### src/rtl/digest_reader.sv
// Captures the final 128-bit hash state and streams its truncated digest out MS-word-first.
// Optional DIGEST_CLEAR_EN: zeroise the held digest and idle out_data after each digest.
module digest_reader #(
  parameter int unsigned WORD_W = 32
) (
  input  logic              clk,
  input  logic              reset,
  input  logic              digest_valid,
  output logic              digest_ready,
  input  logic [127:0]      digest_in,
  input  logic [1:0]        t,
  output logic              out_valid,
  input  logic              out_ready,
  output logic [WORD_W-1:0] out_data,
  output logic              out_last,
  output logic              busy
);
  localparam int unsigned DIG_W = 128;
  localparam int unsigned WPL   = 32 / WORD_W;  // words per 32-bit truncation step
  localparam int unsigned CNT_W = 5;
  localparam int unsigned IDX_W = 7;

  if (!(WORD_W == 8 || WORD_W == 16 || WORD_W == 32)) begin : g_bad_word_w
    $error("digest_reader: WORD_W must be 8, 16 or 32");
  end

  typedef enum logic {S_IDLE, S_SEND} state_t;

  state_t             r_state;
  state_t             w_state_nxt;
  logic [DIG_W-1:0]   r_digest;
  logic [CNT_W-1:0]   r_nw;
  logic [CNT_W-1:0]   r_cnt;
  logic               w_cap;
  logic               w_xfer;
  logic               w_last_xfer;
  logic [CNT_W-1:0]   w_nw_in;
  logic [CNT_W-1:0]   w_cnt_inc;
  logic [IDX_W-1:0]   w_base;

  assign w_xfer       = out_valid & out_ready;
  assign w_last_xfer  = w_xfer & out_last;
  // Same-cycle reload on the last word keeps the stream gap-free
  assign digest_ready = (r_state == S_IDLE) | w_last_xfer;
  assign w_cap        = digest_valid & digest_ready;
  assign w_nw_in      = CNT_W'((3'd4 - 3'(t)) * WPL);
  assign w_cnt_inc    = r_cnt + CNT_W'(1);
  assign w_base       = IDX_W'(DIG_W - 1) - IDX_W'(w_cnt_inc * WORD_W);

  always_ff @(posedge clk) begin
    if (reset) r_state <= S_IDLE;
    else       r_state <= w_state_nxt;
  end

  always_comb begin
    w_state_nxt = r_state;
    case (r_state)
      S_IDLE:  if (w_cap) w_state_nxt = S_SEND;
      S_SEND:  if (w_last_xfer && !w_cap) w_state_nxt = S_IDLE;
      default: w_state_nxt = S_IDLE;
    endcase
  end

  // Held digest, word counter and registered stream outputs
  always_ff @(posedge clk) begin
    if (reset) begin
      r_digest  <= '0;
      r_nw      <= '0;
      r_cnt     <= '0;
      out_valid <= 1'b0;
      out_last  <= 1'b0;
      out_data  <= '0;
      busy      <= 1'b0;
    end else if (w_cap) begin
      r_digest  <= digest_in;
      r_nw      <= w_nw_in;
      r_cnt     <= '0;
      out_valid <= 1'b1;
      busy      <= 1'b1;
      out_data  <= digest_in[DIG_W-1 -: WORD_W];
      out_last  <= (w_nw_in == CNT_W'(1));
    end else if (w_last_xfer) begin
      out_valid <= 1'b0;
      busy      <= 1'b0;
      out_last  <= 1'b0;
`ifdef DIGEST_CLEAR_EN
      r_digest  <= '0;
      out_data  <= '0;
`endif
    end else if (w_xfer) begin
      r_cnt    <= w_cnt_inc;
      out_data <= r_digest[w_base -: WORD_W];
      out_last <= (w_cnt_inc == r_nw - CNT_W'(1));
    end
  end

endmodule

### config.mk
export PLATFORM = asap7
export DESIGN_NAME = digest_reader
export DESIGN_NICKNAME = d
export VERILOG_FILES = /design/src/rtl/digest_reader.sv
export SDC_FILE = /design/constraint.sdc
export NUM_CORES = 1
export LEC_CHECK = 0
export BUFFER_PORTS_ARGS = -buffer_cell BUFx2_ASAP7_75t_R
export CORE_MARGIN = 1.2
export CORE_UTILIZATION = 27
export CORNER = TC
export DETAILED_ROUTE_END_ITERATION = 16
export HOLD_SLACK_MARGIN = 10.0
export PLACE_DENSITY = 0.6
export SETUP_SLACK_MARGIN = 2.0
export SLEW_MARGIN = 20
export SYNTH_ARGS = -nofsm -noshare
export SYNTH_HDL_FRONTEND = slang
export SYNTH_SLANG_ARGS = --single-unit
### constraint.sdc
# times in ps, capacitances in fF
create_clock -name clk -period 240 [get_ports clk]
set_input_delay 24 -clock clk [delete_from_list [all_inputs] [get_ports clk]]
set_output_delay 24 -clock clk [all_outputs]
set_load 1 [all_outputs]
==> flow_results.org, run 1 <==
** Power and ir drop
- Power density of the placed cells :: around 13000 nW/µm²
- The internal power of the cells totals 1.64 mW.
- In this run, flip-flops and latches consume 43.0% of the power.
- Peak supply drop :: approximately 4400 µV
- Switching part of the total :: between 20% and 30%
- The analysis attributes to net switching a power of 0.638 mW.
- Power comes to around 2.3 mW.
- The clock network is responsible for about 33% of the overall power.
- Combinational cells account for about a quarter of the total power.
- Leakage power figure :: about 180 nW

** STA
- Final period util :: 113%
- Final Hold Viols :: 0
- For the final routed database, the setup TNS stands at -2403 ps.
- Setup violations remaining at the end of the flow were counted as 150.
- The final-report max-slew violation count came to 0.
- At the pin with the least slew margin, the transition time is 78.1 ps.
- On the final layout, the worst clock skew is between 8 and 9 ps.
- Measured against its own limit, the worst slew margin works out to between 70% and 80%.
- Timing would allow up to 3690 MHz.
- Setup repair after global routing missed its margin :: yes
- Worst path setup slack after routing :: -31.0 ps
- Clock period minus final worst setup slack :: between 200 and 300 ps

** Synth
- Post-synthesis instance area :: between 100 and 150 µm²
- Syn avg cell area :: 0.134 µm²
- Syn Inst Count :: 869
- Net Count, Synth :: 1003
- Counting flops with an async set or reset pin after synthesis yields a share of 0%.
- For this run, the number of Yosys warnings is 1.
- Share of synthesized area occupied by flip-flops and latches :: 42.9%
- In the synthesized netlist the dominant register cell turns out to be DFFHQNx1_ASAP7_75t_R.
- Counting distinct cell types in the post-synthesis netlist gives 31.
- The synthesized design contains 171 register bits.

** Finish
- Fraction of layout instances using a drive strength above 1 :: roughly 65%
- 0 antenna diodes ended up in the layout.
- Leaving out fill and tap cells, the most frequent cells in the layout are 543 x BUFx2_ASAP7_75t_R, 170 x DFFHQNx1_ASAP7_75t_R, 153 x OA211x2_ASAP7_75t_R, 93 x NAND2x1_ASAP7_75t_R, 71 x INVx1_ASAP7_75t_R.
- Excluding fillers, the count of instances in the completed layout stands at between 1.5k and 2k.
- For this run, the post-layout net count is approximately 1.6k.
- Final instance area :: around 180 µm²
- Leaving out fill and tap cells, the most frequent cell in the layout is BUFx2_ASAP7_75t_R.
- The layout has roughly 2.0k filler cells.
- Layout Area Growth over Synthesis :: 54.6%

** Route
- Detailed Route Iter0 Violations :: approximately 230
- Via density per instance :: 6.69
- The detail route stage leaves a number of antenna-violating nets equal to 0.
- Routed Wire Length :: between 3 and 4 mm
- First drt pass iteration count :: 4
- Dividing the detail-routed wire length by the instance count gives 2.30 µm.
- Summing over every cut layer, the via total after detailed routing is roughly 11k.
- DRC errors left :: 0

** Min path
- The tightest min-delay check is of the input pin to register type.

** Die
- Die span in x :: ~23 µm
- Initial cell density of the core :: between 20 and 30%
- Die area :: about 540 µm²
- Chip height :: roughly 23 µm
- I/O pin total :: 170
- In this run the core area contains 76 standard-cell rows.
- Floorplan core area :: between 400 and 500 µm²

** GRT
- Leftover overflow at the end of global routing :: 0
- M3 capacity usage during global routing :: around 14%
- Layer with the highest usage :: M2
- All-Layer GR Usage :: under 10%
- Global Route M2 Usage :: approximately a fifth
- Wire length of the first global-routing pass :: 5.17 mm
- The via count of the first global-routing pass is approximately 9.3k.
- Pin count of the biggest net entering global routing :: 48
- For this run, global-route usage on M4 was measured as 2.11%.

** Status
- Failing checks :: negative setup slack
- Result of the run :: finished, violations left

** Run
- Max Cap Viol :: 0

** Clock network
- TritonCTS built the clock tree.
- Clock root buffer :: BUFx4_ASAP7_75t_R
- The later pin in the worst-skew pair is clocked with a latency of 91 ps.
- CTS H-tree depth :: 4
- Clock-pin slew was measured on the worst setup and hold paths at about 19 ps.
- Num CTS Buffers :: 17
- The clock passes through at most 2 buffers.
- Clock Sinks :: roughly 170

** Worst setup path
- For the worst setup path, the data required time is around 320 ps.
- Along the worst path, the maximum fanout reaches 6.
- The worst setup path is captured at a register.
- Arrival time at the worst endpoint :: ~350 ps
- Worst setup SP type :: register
- Start-to-end type of the worst setup path :: register to register

** Placed design
- Routability Congestion :: 0.534
- Prior to clock tree synthesis, the placed netlist has a worst setup slack of -22.8 ps.
- Area after DPL :: about 130 µm²
- Total placed cells including tap cells :: 1159
- Input/output buffers :: approximately 170
- Detailed placement finished with a half-perimeter wire length of 2.26 mm.
[metal layers]
metal / vias to the layer above / share of wire [%] / wire length (µm)
M5: 0 / 3.7 / 138
M7: - / 0 / 0
M1: 4209 / - / -
M6: 0 / 0 / 0
M2: 5871 / 42 / 1580
M3: 645 / 46 / 1720
M4: 128 / 7.9 / 297
[final cells by class]
cell class	count	area [µm²]	area share [%]
multi-input cells	543	58.7	32.6
repair buffers	648	57.5	32.0
flip-flops and latches	171	49.9	27.7
well taps	152	4.43	2.47
clock buffers	21	4.05	2.26
inverters	77	3.59	2.00
clock inverters	11	1.63	0.909
[cells in the mapped netlist, drive strengths merged (3+ instances only)]
| cell type | n | area (µm²) |
|---|---|---|
| OA21 | 27 | 2.76 |
| NAND2 | 132 | 11.6 |
| OR3 | 35 | 3.06 |
| INV | 77 | 3.43 |
| BUF | 80 | 7.98 |
| OA211 | 153 | 17.8 |
| XNOR2 | 3 | 0.481 |
| OA222 | 10 | 1.75 |
| AO21 | 62 | 5.42 |
| AO32 | 10 | 1.17 |
| AND3 | 27 | 2.36 |
| DFFHQN | 171 | 49.9 |
| AND2 | 35 | 3.06 |
| NOR2 | 10 | 0.875 |
| AOI21 | 25 | 2.92 |
[through the flow]
stage          hold slack [ps]  utilization [%]
3_5_place_dp              58.9             30.9
6_report                  14.3             42.4
3_3_place_gp              59.7             30.9
5_1_grt                   7.02             42.4
2_1_floorplan             35.9                -
4_1_cts                  -12.3             39.2
[registers in the layout (all words and copies together), names as in the netlist]
register / cells
r_digest: 128
out_data: 32
r_cnt: 5
r_nw: 3
busy: 1
out_last: 1
r_state: 1
[worst paths after layout]
| check | startpoint | end | slack, ps | cells past startpoint |
|---|---|---|---|---|
| min reg2reg | r_digest[123] | r_digest[123] | 62 | 1 |
| max | r_state | r_digest[6] | -31 | 9 |
| max reg2reg | r_state | r_digest[6] | -31 | 9 |
| min | digest_in[21] | r_digest[21] | 14 | 5 |
[power groups by stage]
stage	sequential (mW)	combinational, mW	clock (mW)
floorplan	0.996	0.292	0
global placement	1.00	0.371	0
detailed placement	1.00	0.372	0
CTS	0.976	0.492	0.749
global route	0.981	0.584	0.775
finish	0.980	0.558	0.744
[worst max-delay path: stages, from the launching register on]
cell                  delay (ps)
DFFHQNx1_ASAP7_75t_R          55
INVx1_ASAP7_75t_R             13
OA31x2_ASAP7_75t_R            34
INVx3_ASAP7_75t_R             13
NAND2x2_ASAP7_75t_R           23
BUFx6f_ASAP7_75t_R            24
BUFx6f_ASAP7_75t_R            23
BUFx6f_ASAP7_75t_R            22
BUFx6f_ASAP7_75t_R            19
OA211x2_ASAP7_75t_R           26
[cells by family after synthesis]
group / count (synthesis) / synth area share [%]
xor gates and xnor gates: 5 / 0.690
buffers and inverters: 157 / 9.81
AOI/OAI and AO/OA: 294 / 28.3
adders and majority gates: 1 / 0.113
and+or+nand+nor: 241 / 18.2
DFF: 171 / 42.9
[what timing repair did]
action,in CTS,in global routing
gates resized for setup,142,67
hold buffers,249,127
hold endpoints to repair,167,117
cloned,28,7
setup endpoints to repair,125,170
setup buffers,17,11
pin swaps,34,13
(Power assumes the default switching activity.)
==> run 2, diff against run 1 <==
--- a/config.mk
+++ b/config.mk
@@ -7,11 +7,11 @@
 export LEC_CHECK = 0
 export BUFFER_PORTS_ARGS = -buffer_cell BUFx2_ASAP7_75t_R
 export CORE_MARGIN = 1.2
-export CORE_UTILIZATION = 27
+export CORE_UTILIZATION = 51
 export CORNER = TC
 export DETAILED_ROUTE_END_ITERATION = 16
 export HOLD_SLACK_MARGIN = 10.0
-export PLACE_DENSITY = 0.6
+export PLACE_DENSITY = 0.9
 export SETUP_SLACK_MARGIN = 2.0
 export SLEW_MARGIN = 20
 export SYNTH_ARGS = -nofsm -noshare
==> flow_results.org, run 2 (same netlist as run 1, synthesis figures left out) <==
** Worst setup path
- Arrival time at the worst endpoint :: 350 ps (+4 ps)
- The worst setup path is launched from a register.
- Worst-case reg-to-reg path depth :: 9 (unchanged)
- The worst setup path is of the register to register kind.
- Startpoint of the worst setup timing path :: r_state
- Worst flop-to-flop path startpoint :: r_state
- The data required time at the worst endpoint was 318 ps (+3 ps).
- The largest fanout on the critical path is 8 (+2).
- CP Capture Type :: register

** Clock network
- The insertion delay to the later sink of the worst-skew pair came to 87 ps (-4 ps).
- The clock sink count came to 171 (unchanged).
- Clock slew at the register clock pins of the worst setup and hold paths :: 18 ps (about the same)
- CTS tree :: done
- Clock root buffer :: BUFx4_ASAP7_75t_R
- Maximum clock path buffer count :: 2 (unchanged)
- The H-tree level count was 4 (unchanged).
- Num CTS Buffers :: 17 (unchanged)

** Finish
- The final instance area came to 177 µm² (-1.3%).
- Most common cell after layout, fill and taps aside :: BUFx2_ASAP7_75t_R
- Total inserted antenna cells :: 0 (unchanged)
- Multi-input combinational cell area :: 58.1 µm² (-0.99%)
- The fraction of layout instances using a drive strength above 1 came to 65.0% (-0.35 points).
- Sequential cell area :: 49.9 µm² (unchanged)
- The flip-flop count of the largest register, all copies and words added is 128 (unchanged).
- The final net count came to 1566 (-1.6%).
- Commonest cells after routing, fill and taps aside :: 527 x BUFx2_ASAP7_75t_R, 170 x DFFHQNx1_ASAP7_75t_R, 153 x OA211x2_ASAP7_75t_R, 90 x NAND2x1_ASAP7_75t_R, 70 x INVx1_ASAP7_75t_R
- The count of filler cells inserted in the layout was 668 (-66%).
- Largest registers :: r_digest: 128 flops, out_data: 32 flops, r_cnt: 5 flops
- Reg with most FFs :: r_digest
- Relative to the synthesized area, the layout overhead comes to 52.5%.

** STA
- The number of failing setup endpoints in the final timing report was 157 (+4.7%).
- The setup slack after layout came to -32.0 ps (-0.969 ps).
- The total count of hold-check failures in the final report is 0 (unchanged).
- Fmax :: 3680 MHz (-0.36%)
- The sum of negative setup slack was -2515 ps (-112 ps).
- Setup repair after global routing could not meet its margin everywhere.
- Tightest Pin Transition :: 91.1 ps (+13.0 ps)
- Clock period minus final worst setup slack :: 272 ps (+0.969 ps)
- The setup skew after layout was 6.32 ps (-2.28 ps).
- The final-report max-slew violation count came to 0 (unchanged).
- Final period util :: 113% (+0.40 points)
- Max transition margin :: 71.5% (-4.1 points)

** Placed design
- The detailed placement HPWL was 1.93 mm (-15%).
- The count of buffers from port buffering is 169 (unchanged).
- The worst slack after detailed placement came to -19.0 ps (+3.85 ps).
- Routability Congestion :: 0.576 (+7.9%)
- The post-place instance area is 130 µm² (-0.93%).

** Power and ir drop
- The largest vdd supply drop came to 6420 µV (+47%).
- The power per cell area is 14100 nW/µm² (+11%).
- The leakage power of the design is 176 nW (-1.3%).

** Die
- The die extent in x came to 17.5 µm (-24%).
- The chip height came to 17.5 µm (-24%).
- The area enclosed by the die boundary was 306 µm² (-43%).
- The core footprint is 223 µm² (-47%).
- Standard-cell rows :: 55 (-28%)
- The initial cell density of the core is 52.2% (+25 points).
- I/O pin total :: 170 (unchanged)

** Route
- The aggregate routed wire length is 4.46 mm (+19%).
- The post-route antenna net violation count is 0 (unchanged).
- The vias per cell is 7.90 (+18%).
- The DRC violation count after routing is 0 (unchanged).
- The routed length per instance is 2.87 µm (+24%).
- The violation count after the first detailed-routing iteration is 393 (+72%).
- The total number of vias is 12.3k (+13%).
- The first-pass detailed-route iteration total is 5 (+1).

** GRT
- Via count of the first global-routing pass :: 10.3k (+10%)
- The all-layer global routing usage was 14.3% (+6.5 points).
- Wire length of the first global-routing pass :: 5.52 mm (+6.7%)
- Pin count of the biggest net entering global routing :: 57 (+19%)
- Leftover overflow at the end of global routing :: 0 (unchanged)

** Min path
- Startpoint of the most critical hold path :: digest_in[113]
- Kind of path behind the tightest hold check :: input pin to register
- Instance count along the most critical hold path :: 4 (-1)

** Status
- The run finished, with violations left.
- Failing checks :: negative setup slack

** Run
- The number of max-capacitance violations reported is 0 (unchanged).
[run 2: cell types whose count changed in the layout (fill, tap and decap cells not counted), sizes merged]
cell / change
BUF: -15
CKINVDC: -2
INV: -7
NAND2: -1
OR2: -1
[run 2: what timing repair did]
action | CTS | global route
pin swaps | 30 | 29
resized for setup | 126 | 49
setup buffers | 14 | 9
hold buffers | 238 | 122
setup endpoints to repair | 134 | 172
cloned | 28 | 4
endpoints found under the hold margin | 166 | 126
[run 2: critical path: stages, from the launching register on]
cell and delay, ps:
DFFHQNx1_ASAP7_75t_R 54, INVx1_ASAP7_75t_R 12, OA31x2_ASAP7_75t_R 34, INVx3_ASAP7_75t_R 13
NAND2x2_ASAP7_75t_R 20, BUFx6f_ASAP7_75t_R 27, BUFx12f_ASAP7_75t_R 22, BUFx12f_ASAP7_75t_R 21
NAND2x1_ASAP7_75t_R 12, OA211x2_ASAP7_75t_R 39
[run 2: final cells by class]
type                    instances  area share [%]
clock inverters                 2          0.0987
repair buffers                624            31.4
flip-flops and latches        171            28.1
inverters                      77            2.00
clock buffers                  30            3.78
multi-input cells             541            32.8
well taps                     110            1.81
[run 2: power breakdown]
| group | internal, mW | switching [mW] | leakage (nW) |
|---|---|---|---|
| combinational | 0.338 | 0.246 | 127 |
| sequential | 0.930 | 0.0581 | 38.6 |
| clock | 0.588 | 0.340 | 10.4 |
| total | 1.86 | 0.645 | 176 |
[run 2: worst paths after layout]
kind / end / slack [ps]
hold / removal: r_digest[113] / 14
setup / recovery: r_digest[85] / -32
hold reg to reg: r_digest[123] / 65
setup reg to reg: r_digest[85] / -32
[run 2: per-stage QoR]
stage | instances | total power, mW | hold slack, ps | utilization, %
after floorplan | 869 | 1.29 | 35.9 | -
after global placement | 1115 | 1.36 | 55.2 | 58.2
after detailed placement | 1115 | 1.37 | 56.7 | 58.2
after CTS | 1426 | 2.39 | -7.23 | 74.3
after global routing | 1555 | 2.53 | 11.2 | 79.5
final | 1555 | 2.50 | 13.7 | 79.5
[run 2: routing by layer]
layer | wire length (µm) | up-vias | global-route usage (%)
M1 | - | 4155 | -
M2 | 1310 | 6307 | 30.5
M3 | 2230 | 1549 | 29.9
M4 | 654 | 274 | 3.81
M5 | 259 | 6 | 5.49
M6 | 4 | 0 | 0
M7 | 0 | - | 0
==> run 3, diff against run 2 <==
--- a/config.mk
+++ b/config.mk
@@ -6,12 +6,13 @@
 export NUM_CORES = 1
 export LEC_CHECK = 0
 export BUFFER_PORTS_ARGS = -buffer_cell BUFx2_ASAP7_75t_R
-export CORE_MARGIN = 1.2
+export CORE_MARGIN = 2
 export CORE_UTILIZATION = 51
 export CORNER = TC
 export DETAILED_ROUTE_END_ITERATION = 16
 export HOLD_SLACK_MARGIN = 10.0
-export PLACE_DENSITY = 0.9
+export PLACE_DENSITY_LB_ADDON = 0.08
+export RECOVER_POWER = 100
 export SETUP_SLACK_MARGIN = 2.0
 export SLEW_MARGIN = 20
 export SYNTH_ARGS = -nofsm -noshare
==> flow_results.org, run 3 (same netlist as run 1, synthesis figures left out) <==
** Worst setup path
- Worst-case reg-to-reg path depth :: 8 (-1)
- The largest fanout on the critical path was 11 (+3).
- On the critical path, the stage with the largest delay is an instance of DFFHQNx1_ASAP7_75t_R.
- The worst path arrival time was 329 ps (-21 ps).
- Worst setup SP type :: register
- Cells along the critical path :: INVx1 > OA31x2 > INVx3 > NAND2x2 > BUFx6f > BUFx10 > NAND2x1 > OA211x2
- Required time worst endpoint :: 318 ps (about the same)
- Start-to-end type of the worst setup path :: register to register
- STA classifies the critical path endpoint as a register.
- The largest stage delay on the critical path is 56 ps (+2 ps).

** Clock network
- TritonCTS built the clock tree.
- Clock Sinks :: 171 (unchanged)
- The maximum clock insertion buffer count was 2 (unchanged).
- Clock insertion delay at the later pin of the skew report :: 86 ps (about the same)
- The total clock buffers created by CTS is 17 (unchanged).
- The H-tree level count was 4 (unchanged).
- Clock root buffer :: BUFx4_ASAP7_75t_R
- Clock slew at the register clock pins of the worst setup and hold paths :: 17 ps (about the same)

** Die
- The initial cell density of the core is 52.2% (unchanged).
- Floorplan core area :: 223 µm² (unchanged)
- The area enclosed by the die boundary came to 365 µm² (+19%).
- I/O pin total :: 170 (unchanged)
- Standard-cell rows :: 55 (unchanged)
- The chip height came to 19.1 µm (+9.1%).
- Die span in x :: 19.1 µm (+9.1%)

** Route
- The M3 wire length was 1.48 mm (-34%).
- The total number of vias was 10.5k (-14%).
- The routed length per instance was 2.21 µm (-23%).
- The vias per cell came to 6.89 (-13%).
- The DRC violation count after routing was 0 (unchanged).
- Routed Wire Length :: 3.38 mm (-24%)
- Routed length on M4 :: 398 µm (-39%)
- The routed length on M2 came to 1.33 mm (+1.9%).
- Antenna viol nets, final :: 0 (unchanged)
- The first-pass detailed-route iteration total is 5 (unchanged).
- The violation count after the first detailed-routing iteration is 349 (-11%).

** GRT
- Wire length of the first global-routing pass :: 4.64 mm (-16%)
- Via count of the first global-routing pass :: 8756 (-15%)
- Leftover overflow at the end of global routing :: 0 (unchanged)
- Pin count of the biggest net entering global routing :: 57 (unchanged)
- The all-layer global routing usage is 9.77% (-4.6 points).

** STA
- The final critical delay including setup and external delays came to 251 ps (-20.8 ps).
- The setup skew after layout was 5.68 ps (-0.647 ps).
- Final Hold Viols :: 0 (unchanged)
- The highest attainable clock frequency is 3980 MHz (+8.3%).
- Setup repair after global routing missed its margin :: yes
- The max-slew headroom at the worst pin is 74.1% (+2.6 points).
- The number of failing setup endpoints in the final timing report was 111 (-29%).
- The sum of negative setup slack was -666 ps (+1849 ps).
- Tightest Pin Transition :: 82.8 ps (-8.27 ps)
- The final period utilization came to 105% (-8.7 points).
- The final-report max-slew violation count is 0 (unchanged).
- Worst path setup slack after routing :: -11.2 ps (+20.8 ps)

** Run
- Max Cap Viol :: 0 (unchanged)

** Finish
- Layout Area Growth over Synthesis :: 44.9%
- Fraction of layout instances using a drive strength above 1 :: 62.9% (-2.0 points)
- Commonest cells after routing, fill and taps aside :: 529 x BUFx2_ASAP7_75t_R, 170 x DFFHQNx1_ASAP7_75t_R, 153 x OA211x2_ASAP7_75t_R, 111 x NAND2x1_ASAP7_75t_R, 69 x INVx1_ASAP7_75t_R
- Utilization after layout :: 75.6% (-4.0 points)
- Leaving out fill and tap cells, the most frequent cell in the layout is BUFx2_ASAP7_75t_R.
- The total area of multi-input combinational cells came to 56.9 µm² (-2.0%).
- Sequential cell area :: 49.9 µm² (unchanged)
- Layout Cells excl Fill :: 1527 (-1.8%)
- The final net count was 1538 (-1.8%).
- Largest registers :: r_digest: 128 flops, out_data: 32 flops, r_cnt: 5 flops
- The count of filler cells inserted in the layout came to 1021 (+53%).
- Reg with most FFs :: r_digest
- Number of flip-flops in the largest register :: 128 (unchanged)
- Total inserted antenna cells :: 0 (unchanged)

** Placed design
- Detailed placer's ending HPWL :: 2.01 mm (+4.6%)
- Routability Congestion :: 0.564 (-2.2%)
- The count of buffers from port buffering is 169 (unchanged).
- Total placed cells including tap cells :: 1107 (-0.72%)

** Min path
- The instance count along the most critical hold path came to 4 (unchanged).
- The min-delay analysis places its worst path in the category input pin to register.

** Status
- The run finished, with violations left.
- The checks that failed: negative setup slack.

** Power and ir drop
- The power after layout was 2.23 mW (-11%).
- Leakage power figure :: 160 nW (-9.1%)
- The largest vdd supply drop is 5060 µV (-21%).
- The power per cell area is 13200 nW/µm² (-6.3%).
## run 3: path summary, 6_finish.rpt
path / start / endpoint / slack [ps]
max: r_state / r_digest[55] / -11
min: digest_in[118] / r_digest[118] / 15
max reg2reg: r_state / r_digest[55] / -11
min reg2reg: out_data[27] / out_data[27] / 68
## run 3: stage by stage
step | setup WS (ps) | hold slack (ps) | instance area (µm²)
floorplan | -0.565 | 35.9 | 117
global placement | -7.70 | 58.4 | 129
detailed placement | -8.00 | 58.9 | 129
global route | -16.2 | 10.7 | 169
finish | -11.2 | 14.9 | 169
CTS | -3.34 | -8.91 | 155
## run 3: where the power goes
group,internal (mW),leakage (nW),switching (mW)
logic,0.300,114,0.205
clock network,0.384,7.63,0.360
registers,0.928,38.6,0.0487
## run 3: timing repair
action,4_1_cts,5_1_grt
hold endpoints to repair,166,134
setup buffers,7,1
hold buffers,232,130
resized for setup,41,51
cloned,5,13
pin swaps,12,39
setup endpoints to repair,134,151
## run 3: routing by layer
metal	up-vias	global-route usage, %	share of wire, %
M1	4099	-	-
M2	5527	24.5	39
M3	770	16.8	44
M4	120	3.69	12
M5	0	3.13	4.9
M6	0	0	0
M7	-	0	0
## run 3: cell type report
cell class / instances / share of cell area [%]
multi-input combinational: 541 / 33.8
timing repair buffer: 596 / 29.1
tap: 110 / 1.90
clock buffer: 20 / 2.42
inverter: 77 / 2.10
sequential: 171 / 29.6
clock inverter: 12 / 1.10
## run 3: worst max-delay path: cells and delay by family (launching register included)
family | cells | cell delay, ps
flip-flops | 1 | 56
buffers and inverters | 4 | 84
AND/OR/NAND/NOR | 2 | 29
AO/OA/AOI/OAI | 2 | 69
